==> config.mk <==
export PLATFORM = ihp-sg13g2
export DESIGN_NAME = id_stage_pipe_flat
export DESIGN_NICKNAME = d
export VERILOG_FILES = /design/src/rtl/id_stage_pipe_if.sv /design/src/rtl/id_stage_pipe.sv /design/src/flat_wrapper.sv
export SDC_FILE = /design/constraint.sdc
export NUM_CORES = 1
export LEC_CHECK = 0
export ABC_AREA = 1
export BUFFER_PORTS_ARGS = -buffer_cell sg13g2_buf_2
export CORE_ASPECT_RATIO = 0.5
export CORE_MARGIN = 18
export CORE_UTILIZATION = 54
export CTS_CLUSTER_SIZE = 5
export DETAILED_ROUTE_END_ITERATION = 8
export GPL_TIMING_DRIVEN = 0
export HOLD_SLACK_MARGIN = 0.15
export PLACE_DENSITY = 0.87
export SLEW_MARGIN = 20
export SYNTH_ARGS = -nofsm -noshare
export SYNTH_HDL_FRONTEND = slang
export SYNTH_SLANG_ARGS = --single-unit
==> constraint.sdc <==
create_clock -name clk -period 4.2 [get_ports clk]
set_clock_uncertainty 0.15 [all_clocks]
set_input_delay 0.84 -clock clk [delete_from_list [all_inputs] [get_ports clk]]
set_output_delay 0.84 -clock clk [all_outputs]
set_load 0.03 [all_outputs]
==> src/rtl/id_stage_pipe_if.sv <==
// Decode-stage bus: fetch handshake and instruction in, register-file addresses out and data in,
// decoded ID/EX op out with its handshake, plus the stall counter.
interface id_stage_pipe_if #(
    parameter int DATA_W = 24,
    parameter int ADDR_W = 4,
    parameter int CNT_W  = 16
);
    logic                  in_valid;
    logic                  in_ready;
    logic [3+3*ADDR_W:0]   instr;
    logic                  hazard;
    logic                  flush;
    logic                  flagZ;
    logic [ADDR_W-1:0]     src1;
    logic [ADDR_W-1:0]     src2;
    logic [DATA_W-1:0]     reg1;
    logic [DATA_W-1:0]     reg2;
    logic                  out_valid;
    logic                  out_ready;
    logic [3:0]            exe_cmd;
    logic [DATA_W-1:0]     val1;
    logic [DATA_W-1:0]     val2;
    logic [ADDR_W-1:0]     dest;
    logic                  wb_en;
    logic                  mem_r_en;
    logic                  mem_w_en;
    logic                  is_imm;
    logic                  br_taken;
    logic [CNT_W-1:0]      stall_cnt;

    modport master (
        output in_valid, instr, hazard, flush, flagZ, reg1, reg2, out_ready,
        input  in_ready, src1, src2, out_valid, exe_cmd, val1, val2, dest,
               wb_en, mem_r_en, mem_w_en, is_imm, br_taken, stall_cnt
    );

    modport slave (
        input  in_valid, instr, hazard, flush, flagZ, reg1, reg2, out_ready,
        output in_ready, src1, src2, out_valid, exe_cmd, val1, val2, dest,
               wb_en, mem_r_en, mem_w_en, is_imm, br_taken, stall_cnt
    );
endinterface

==> src/rtl/id_stage_pipe.sv <==
// Pipelined decode stage: decodes one instruction per cycle into an ID/EX register with bubbles, flush, stall count.
// Latency 1 cycle, throughput 1 op/cycle; optional one-entry skid buffer when ID_SKID_BUF_EN is defined.
// Backpressure: out_ready=0 holds ID/EX stable and drops in_ready (skid build accepts one extra op first).
module id_stage_pipe #(
    parameter int DATA_W = 24,
    parameter int ADDR_W = 4,
    parameter int CNT_W  = 16
) (
    input  logic           clk,
    input  logic           rst,
    id_stage_pipe_if.slave bus
);
    localparam int IW = 4 + 3 * ADDR_W;

    typedef struct packed {
        logic [3:0]        exe_cmd;
        logic [DATA_W-1:0] val1;
        logic [DATA_W-1:0] val2;
        logic [ADDR_W-1:0] dest;
        logic              wb_en;
        logic              mem_r_en;
        logic              mem_w_en;
        logic              is_imm;
        logic              br_taken;
    } idex_t;

    logic [3:0]        op;
    logic [ADDR_W-1:0] rd, rs1, rs2;
    logic              is_br, is_imm_op, uses_rd;
    idex_t             dec, idex;
    logic              out_valid_q, ready_en, load, accept;
    logic [CNT_W-1:0]  stall_q;

    assign op  = bus.instr[IW-1 -: 4];
    assign rd  = bus.instr[3*ADDR_W-1 -: ADDR_W];
    assign rs1 = bus.instr[2*ADDR_W-1 -: ADDR_W];
    assign rs2 = bus.instr[ADDR_W-1:0];

    assign is_br     = (op == 4'hC) || (op == 4'hD) || (op == 4'hE);
    assign is_imm_op = (op == 4'h6) || (op == 4'h7) || (op == 4'h8);
    // CMP and STR read rd as their first source and rs1 as their second.
    assign uses_rd   = (op == 4'h9) || (op == 4'hB);

    assign bus.src1 = (is_imm_op || is_br) ? '1 : (uses_rd ? rd : rs1);
    assign bus.src2 = ((op == 4'hA) || is_imm_op || is_br || (op == 4'h5)) ? '1 : (uses_rd ? rs1 : rs2);

    always_comb begin
        dec          = '0;
        dec.exe_cmd  = op;
        dec.dest     = rd;
        dec.wb_en    = ((op >= 4'h1) && (op <= 4'h8)) || (op == 4'hA);
        dec.mem_r_en = (op == 4'hA);
        dec.mem_w_en = (op == 4'hB);
        dec.is_imm   = is_imm_op;
        dec.br_taken = (op == 4'hC) || ((op == 4'hD) && bus.flagZ) || ((op == 4'hE) && !bus.flagZ);
        dec.val1     = (is_br || is_imm_op) ? '0 : bus.reg1;
        if ((op == 4'h5) || (op == 4'hA) || (op == 4'hB))
            dec.val2 = '0;
        else if (is_imm_op)
            dec.val2 = DATA_W'($signed(bus.instr[2*ADDR_W-1:0]));
        else if (is_br)
            dec.val2 = DATA_W'($signed(bus.instr[3*ADDR_W-1:0]));
        else
            dec.val2 = bus.reg2;
    end

    assign load   = !out_valid_q || bus.out_ready;
    assign accept = bus.in_valid && bus.in_ready;

    // Keeps in_ready low while reset is asserted and for the first edge after release.
    always_ff @(posedge clk or negedge rst) begin
        if (!rst) ready_en <= 1'b0;
        else      ready_en <= 1'b1;
    end

`ifdef ID_SKID_BUF_EN
    logic  skid_full;
    idex_t skid;

    assign bus.in_ready = ready_en && !skid_full && !bus.hazard && !bus.flush;

    always_ff @(posedge clk or negedge rst) begin
        if (!rst) begin
            out_valid_q <= 1'b0;
            idex        <= '0;
            skid_full   <= 1'b0;
            skid        <= '0;
        end else if (bus.flush) begin
            out_valid_q <= 1'b0;
            idex        <= '0;
            skid_full   <= 1'b0;
        end else if (load) begin
            // A parked op always drains first, even under hazard.
            if (skid_full) begin
                idex        <= skid;
                out_valid_q <= 1'b1;
                skid_full   <= 1'b0;
            end else if (accept) begin
                idex        <= dec;
                out_valid_q <= 1'b1;
            end else if (bus.hazard) begin
                idex        <= '0;
                out_valid_q <= 1'b1;
            end else begin
                out_valid_q <= 1'b0;
            end
        end else if (accept) begin
            skid      <= dec;
            skid_full <= 1'b1;
        end
    end
`else
    assign bus.in_ready = ready_en && load && !bus.hazard && !bus.flush;

    always_ff @(posedge clk or negedge rst) begin
        if (!rst) begin
            out_valid_q <= 1'b0;
            idex        <= '0;
        end else if (bus.flush) begin
            out_valid_q <= 1'b0;
            idex        <= '0;
        end else if (load) begin
            if (accept) begin
                idex        <= dec;
                out_valid_q <= 1'b1;
            end else if (bus.hazard) begin
                idex        <= '0;
                out_valid_q <= 1'b1;
            end else begin
                out_valid_q <= 1'b0;
            end
        end
    end
`endif

    always_ff @(posedge clk or negedge rst) begin
        if (!rst)
            stall_q <= '0;
        else if (bus.in_valid && !bus.in_ready && (stall_q != '1))
            stall_q <= stall_q + CNT_W'(1);
    end

    assign bus.out_valid = out_valid_q;
    assign bus.exe_cmd   = idex.exe_cmd;
    assign bus.val1      = idex.val1;
    assign bus.val2      = idex.val2;
    assign bus.dest      = idex.dest;
    assign bus.wb_en     = idex.wb_en;
    assign bus.mem_r_en  = idex.mem_r_en;
    assign bus.mem_w_en  = idex.mem_w_en;
    assign bus.is_imm    = idex.is_imm;
    assign bus.br_taken  = idex.br_taken;
    assign bus.stall_cnt = stall_q;
endmodule

==> src/flat_wrapper.sv <==
// flat-port wrapper written by rule: the top's interface ports become plain ports
module id_stage_pipe_flat 
#(
    parameter int DATA_W = 24,
    parameter int ADDR_W = 4,
    parameter int CNT_W  = 16
)
  (clk, rst, bus_in_valid, bus_instr, bus_hazard, bus_flush, bus_flagZ, bus_reg1, bus_reg2, bus_out_ready, bus_in_ready, bus_src1, bus_src2, bus_out_valid, bus_exe_cmd, bus_val1, bus_val2, bus_dest, bus_wb_en, bus_mem_r_en, bus_mem_w_en, bus_is_imm, bus_br_taken, bus_stall_cnt);
  id_stage_pipe_if #(.DATA_W(DATA_W), .ADDR_W(ADDR_W), .CNT_W(CNT_W)) bus_i ();
  input  logic clk;
  input  logic rst;
  input wire logic [$bits(bus_i.in_valid)-1:0] bus_in_valid;
  input wire logic [$bits(bus_i.instr)-1:0] bus_instr;
  input wire logic [$bits(bus_i.hazard)-1:0] bus_hazard;
  input wire logic [$bits(bus_i.flush)-1:0] bus_flush;
  input wire logic [$bits(bus_i.flagZ)-1:0] bus_flagZ;
  input wire logic [$bits(bus_i.reg1)-1:0] bus_reg1;
  input wire logic [$bits(bus_i.reg2)-1:0] bus_reg2;
  input wire logic [$bits(bus_i.out_ready)-1:0] bus_out_ready;
  output wire logic [$bits(bus_i.in_ready)-1:0] bus_in_ready;
  output wire logic [$bits(bus_i.src1)-1:0] bus_src1;
  output wire logic [$bits(bus_i.src2)-1:0] bus_src2;
  output wire logic [$bits(bus_i.out_valid)-1:0] bus_out_valid;
  output wire logic [$bits(bus_i.exe_cmd)-1:0] bus_exe_cmd;
  output wire logic [$bits(bus_i.val1)-1:0] bus_val1;
  output wire logic [$bits(bus_i.val2)-1:0] bus_val2;
  output wire logic [$bits(bus_i.dest)-1:0] bus_dest;
  output wire logic [$bits(bus_i.wb_en)-1:0] bus_wb_en;
  output wire logic [$bits(bus_i.mem_r_en)-1:0] bus_mem_r_en;
  output wire logic [$bits(bus_i.mem_w_en)-1:0] bus_mem_w_en;
  output wire logic [$bits(bus_i.is_imm)-1:0] bus_is_imm;
  output wire logic [$bits(bus_i.br_taken)-1:0] bus_br_taken;
  output wire logic [$bits(bus_i.stall_cnt)-1:0] bus_stall_cnt;
  assign bus_i.in_valid = bus_in_valid;
  assign bus_i.instr = bus_instr;
  assign bus_i.hazard = bus_hazard;
  assign bus_i.flush = bus_flush;
  assign bus_i.flagZ = bus_flagZ;
  assign bus_i.reg1 = bus_reg1;
  assign bus_i.reg2 = bus_reg2;
  assign bus_i.out_ready = bus_out_ready;
  assign bus_in_ready = bus_i.in_ready;
  assign bus_src1 = bus_i.src1;
  assign bus_src2 = bus_i.src2;
  assign bus_out_valid = bus_i.out_valid;
  assign bus_exe_cmd = bus_i.exe_cmd;
  assign bus_val1 = bus_i.val1;
  assign bus_val2 = bus_i.val2;
  assign bus_dest = bus_i.dest;
  assign bus_wb_en = bus_i.wb_en;
  assign bus_mem_r_en = bus_i.mem_r_en;
  assign bus_mem_w_en = bus_i.mem_w_en;
  assign bus_is_imm = bus_i.is_imm;
  assign bus_br_taken = bus_i.br_taken;
  assign bus_stall_cnt = bus_i.stall_cnt;
  id_stage_pipe #(.DATA_W(DATA_W), .ADDR_W(ADDR_W), .CNT_W(CNT_W)) u_core (.clk(clk), .rst(rst), .bus(bus_i));
endmodule
==> PnR_summary.wiki <==
{| class="wikitable"
! Metric !! Value
|-
| Violated checks || max-fanout violations
|-
| Die height || 116 microns
|-
| Crit. path cell count || 9
|-
| Worst skew pair latency || 300 ps
|-
| Post-synthesis cell type count || 28
|-
| Floorplan Core Area || 0.0121 sq mm
|-
| Endpoint class of the critical path || output pin
|-
| Number of failing hold endpoints at the final stage || 0
|-
| Count of maximum capacitance violations || 0
|-
| WP data arrival || 2160 ps
|-
| Post-layout nets || 739
|-
| Warnings, synthesis || 1
|-
| Total clock buffers created by CTS || 17
|-
| Count of input and output buffers || 157
|-
| Number of sinks on the clock net || 79
|-
| All-layer global routing usage || 11.0%
|-
| WHS || 149 ps
|-
| Floorplan die width || 196 microns
|-
| Largest net degree at the start of global routing || 17
|-
| Setup TNS || 0 ps
|-
| Vias per std cell || 5.89
|-
| Layout filler cell count || 519
|-
| Final Cycle Share || 75.1%
|-
| Achievable frequency || 317 MHz
|-
| Depth of the worst register-to-register path || 11
|-
| Average routed wire per standard cell || 28.2 microns
|-
| Kind of launch point of the worst setup path || input port
|-
| Cell at the root of the clock tree || sg13g2_buf_8
|-
| Tightest Hold Check Type || reg -> reg
|-
| Status || complete, but fails checks
|-
| Pins over their fanout limit || 1
|-
| Wire length of the first global-routing pass || 28.8 mm
|-
| Slew @ Worst Pin || 478 ps
|-
| Final ANT Viol Nets || 0
|-
| Synthesized area per cell || 15.9 sq um
|-
| Final HPWL DP || 14.2 mm
|-
| Die ar. || 0.0228 sq mm
|-
| CTS max path bufs || 2
|-
| Worst Path Class, Setup || in -> out
|-
| RSZ-0062 raised after global routing || false
|-
| Max-slew violation count || 0
|-
| Post-synth net total || 508
|-
| Total power per unit cell area || 219 mW/mm^2
|-
| Number of well taps || 0
|-
| Initial antenna violation count || 0
|-
| Max-slew headroom || 80.9%
|-
| Most frequent standard cell in the layout excluding fill and tap cells || sg13g2_buf_2
|-
| Seq cells post-synth || 79
|-
| Clock edge transition at the registers on the reported setup and hold paths || 30 ps
|-
| Max stage delay cell, worst path || sg13g2_nor3_1
|-
| Number of antenna diodes || 0
|-
| Vias || 3926
|-
| Pre-antenna DRT Iters || 4
|-
| CTS tree || built
|-
| CP delay by family, top || buffers and inverters
|-
| Sum of routed wire length over all layers || 18.8 mm
|-
| Max stage delay on crit path || 410 ps
|-
| Final setup viols || 0
|-
| Fraction of layout cells with a size suffix above 1 || 28.9%
|-
| Worst flop-to-flop path endpoint || u_core.bus.val1[5]$_DFFE_PN0P_
|-
| Worst path required time || 3210 ps
|-
| Metal3 wire length || 7.41 mm
|-
| CP cell instances || buf_2 > inv_1 > nor3_1 > buf_1 > buf_1 > nor2b_1 > a21oi_1 > nand2_1 > buf_2
|-
| Most used cells in the layout excluding fill and tap cells || sg13g2_buf_2, sg13g2_nand2_1, sg13g2_dfrbpq_1
|-
| Post-synthesis cell count || 437
|-
| Number of placed cells counting well taps || 628
|-
| Total buffers and inverters traversed by the critical path || 5
|-
| Initial core utilization || 57.4%
|-
| Synthesized area || 0.00693 sq mm
|-
| Maximum level of the CTS H-tree || 4
|-
| Wire length on Metal2 || 10.6 mm
|-
| Number of cell rows || 20
|-
| Maximum fanout along the worst path || 8
|-
| First-iteration detailed-routing DRC count || 346
|-
| Post-placement cell area || 0.00860 sq mm
|-
| Worst vdd ir || 6.90 mV
|-
| Final global-route overflow total || 0
|-
| Sequential area share after synthesis || 55.8%
|-
| Start point of the critical path || bus_instr[15]
|-
| Total length of routed Metal4 wires || 771 microns
|-
| Number of global-route vias before repair || 3968
|-
| Beginning of the worst register-to-register path || u_core.bus.out_valid$_DFFE_PN0P_
|-
| R2R setup slack || 2260 ps
|-
| Area delta synth->final || 39.9%
|-
| Fin cells || 667
|-
| Critical path capture point || bus_src1[1]
|-
| Clock period minus worst slack || 3150 ps
|-
| Leakage dissipation || 224 nW
|-
| Final instance area || 0.00970 sq mm
|-
| Number of I/O pins || 158
|-
| Final weighted congestion in routability-driven placement || 0.540
|-
| Count of unresolved DRC violations after routing || 0
|}
[cells by family (layout without fill, tap and decap cells)]
group,after synthesis,in the layout,share of synthesized area (%)
AND/OR/NAND/NOR,154,154,17.9
AO/OA/AOI/OAI,115,115,16.5
flip-flops,79,79,55.8
buffers and inverters,78,308,7.49
XOR/XNOR,10,10,2.09
other,1,1,0.105
[Yosys cell counts]
library cell | n | area [sq um]
sg13g2_a21o_1 | 9 | 114
sg13g2_a21oi_1 | 24 | 218
sg13g2_a221oi_1 | 13 | 189
sg13g2_and3_1 | 1 | 12.7
sg13g2_buf_1 | 14 | 102
sg13g2_buf_2 | 3 | 27.2
sg13g2_buf_4 | 2 | 29.0
sg13g2_buf_8 | 2 | 47.2
sg13g2_dfrbpq_1 | 79 | 3870
sg13g2_inv_1 | 55 | 299
sg13g2_inv_2 | 2 | 14.5
sg13g2_nand2_1 | 101 | 733
sg13g2_nand2_2 | 5 | 54.4
sg13g2_nand2b_1 | 1 | 9.07
sg13g2_nand3_1 | 10 | 90.7
sg13g2_nand3b_1 | 1 | 12.7
sg13g2_nand4_1 | 3 | 32.7
sg13g2_nor2_1 | 9 | 65.3
sg13g2_nor2_2 | 2 | 21.8
sg13g2_nor2b_1 | 11 | 99.8
sg13g2_nor2b_2 | 1 | 12.7
sg13g2_nor3_1 | 6 | 54.4
sg13g2_nor3_2 | 2 | 32.7
sg13g2_nor4_1 | 1 | 10.9
sg13g2_o21ai_1 | 69 | 626
sg13g2_tiehi | 1 | 7.26
sg13g2_xnor2_1 | 9 | 131
sg13g2_xor2_1 | 1 | 14.5
[worst min-delay path, stage by stage, from the launching register on]
cell	delay [ps]
sg13g2_dfrbpq_1	170
sg13g2_nand2_1	40
sg13g2_o21ai_1	40
[power by group]
group | internal [W] | switching, W
Sequential | 0.00106 | 0.0000224
Clock | 0.000570 | 0.000241
Combinational | 0.0000876 | 0.000142
[timing repair]
item,CTS,global route
hold buffers,21,0
endpoints found under the hold margin,21,0
resized for setup,0,0
setup endpoints to repair,0,0
setup buffers,0,0
[cell type report]
type	instances	area [sq um]	area share, %
Clock inverter	1	5.44	0.0561
Clock buffer	17	749	7.73
Tie cell	1	7.26	0.0748
Buffer	21	205	2.11
Inverter	57	314	3.24
Sequential cell	79	3870	39.9
Multi-Input combinational cell	279	2530	26.1
Timing Repair Buffer	212	2010	20.8
[per-stage QoR]
step	power, W	worst slack, ps	util (%)
3_5_place_dp	0.00132	1120	71.2
3_3_place_gp	0.00130	1210	69.1
2_1_floorplan	0.00121	1490	-
4_1_cts	0.00213	1110	80.3
6_report	0.00213	1050	80.3
5_1_grt	0.00218	841	80.3
[worst min path at each step]
stage                                          startpoint                               to  slack, ps  depth (start not counted)
after floorplan           u_core.bus.mem_r_en$_DFFE_PN0P_  u_core.bus.mem_r_en$_DFFE_PN0P_        210                          2
after global placement    u_core.bus.mem_r_en$_DFFE_PN0P_  u_core.bus.mem_r_en$_DFFE_PN0P_        130                          2
after detailed placement   u_core.bus.dest[0]$_DFFE_PN0P_   u_core.bus.dest[0]$_DFFE_PN0P_        130                          2
after CTS                 u_core.bus.val2[12]$_DFFE_PN0P_  u_core.bus.val2[12]$_DFFE_PN0P_        150                          2
after global routing      u_core.bus.val2[10]$_DFFE_PN0P_  u_core.bus.val2[10]$_DFFE_PN0P_        160                          2
final                     u_core.bus.val2[22]$_DFFE_PN0P_  u_core.bus.val2[22]$_DFFE_PN0P_        150                          2
[registers in the layout (all words and copies together), names as in the netlist]
register and count:
u_core.bus.mem_r_en 1, u_core.bus.wb_en 1, u_core.bus.is_imm 1, u_core.bus.val2 24, u_core.bus.val1 24, u_core.bus.dest 4
u_core.bus.mem_w_en 1, u_core.bus.exe_cmd 4, u_core.ready_en 1, u_core.bus.out_valid 1, u_core.bus.stall_cnt 16, u_core.bus.br_taken 1
[per-layer routing]
layer | up-vias | share of wire (%) | global-route usage [%]
Metal1 | 1950 | - | -
Metal2 | 1838 | 56 | 29.8
Metal3 | 136 | 39 | 15.5
Metal4 | 2 | 4.1 | 0.627
Metal5 | - | 0.016 | 0
(Power assumes the default switching activity.)
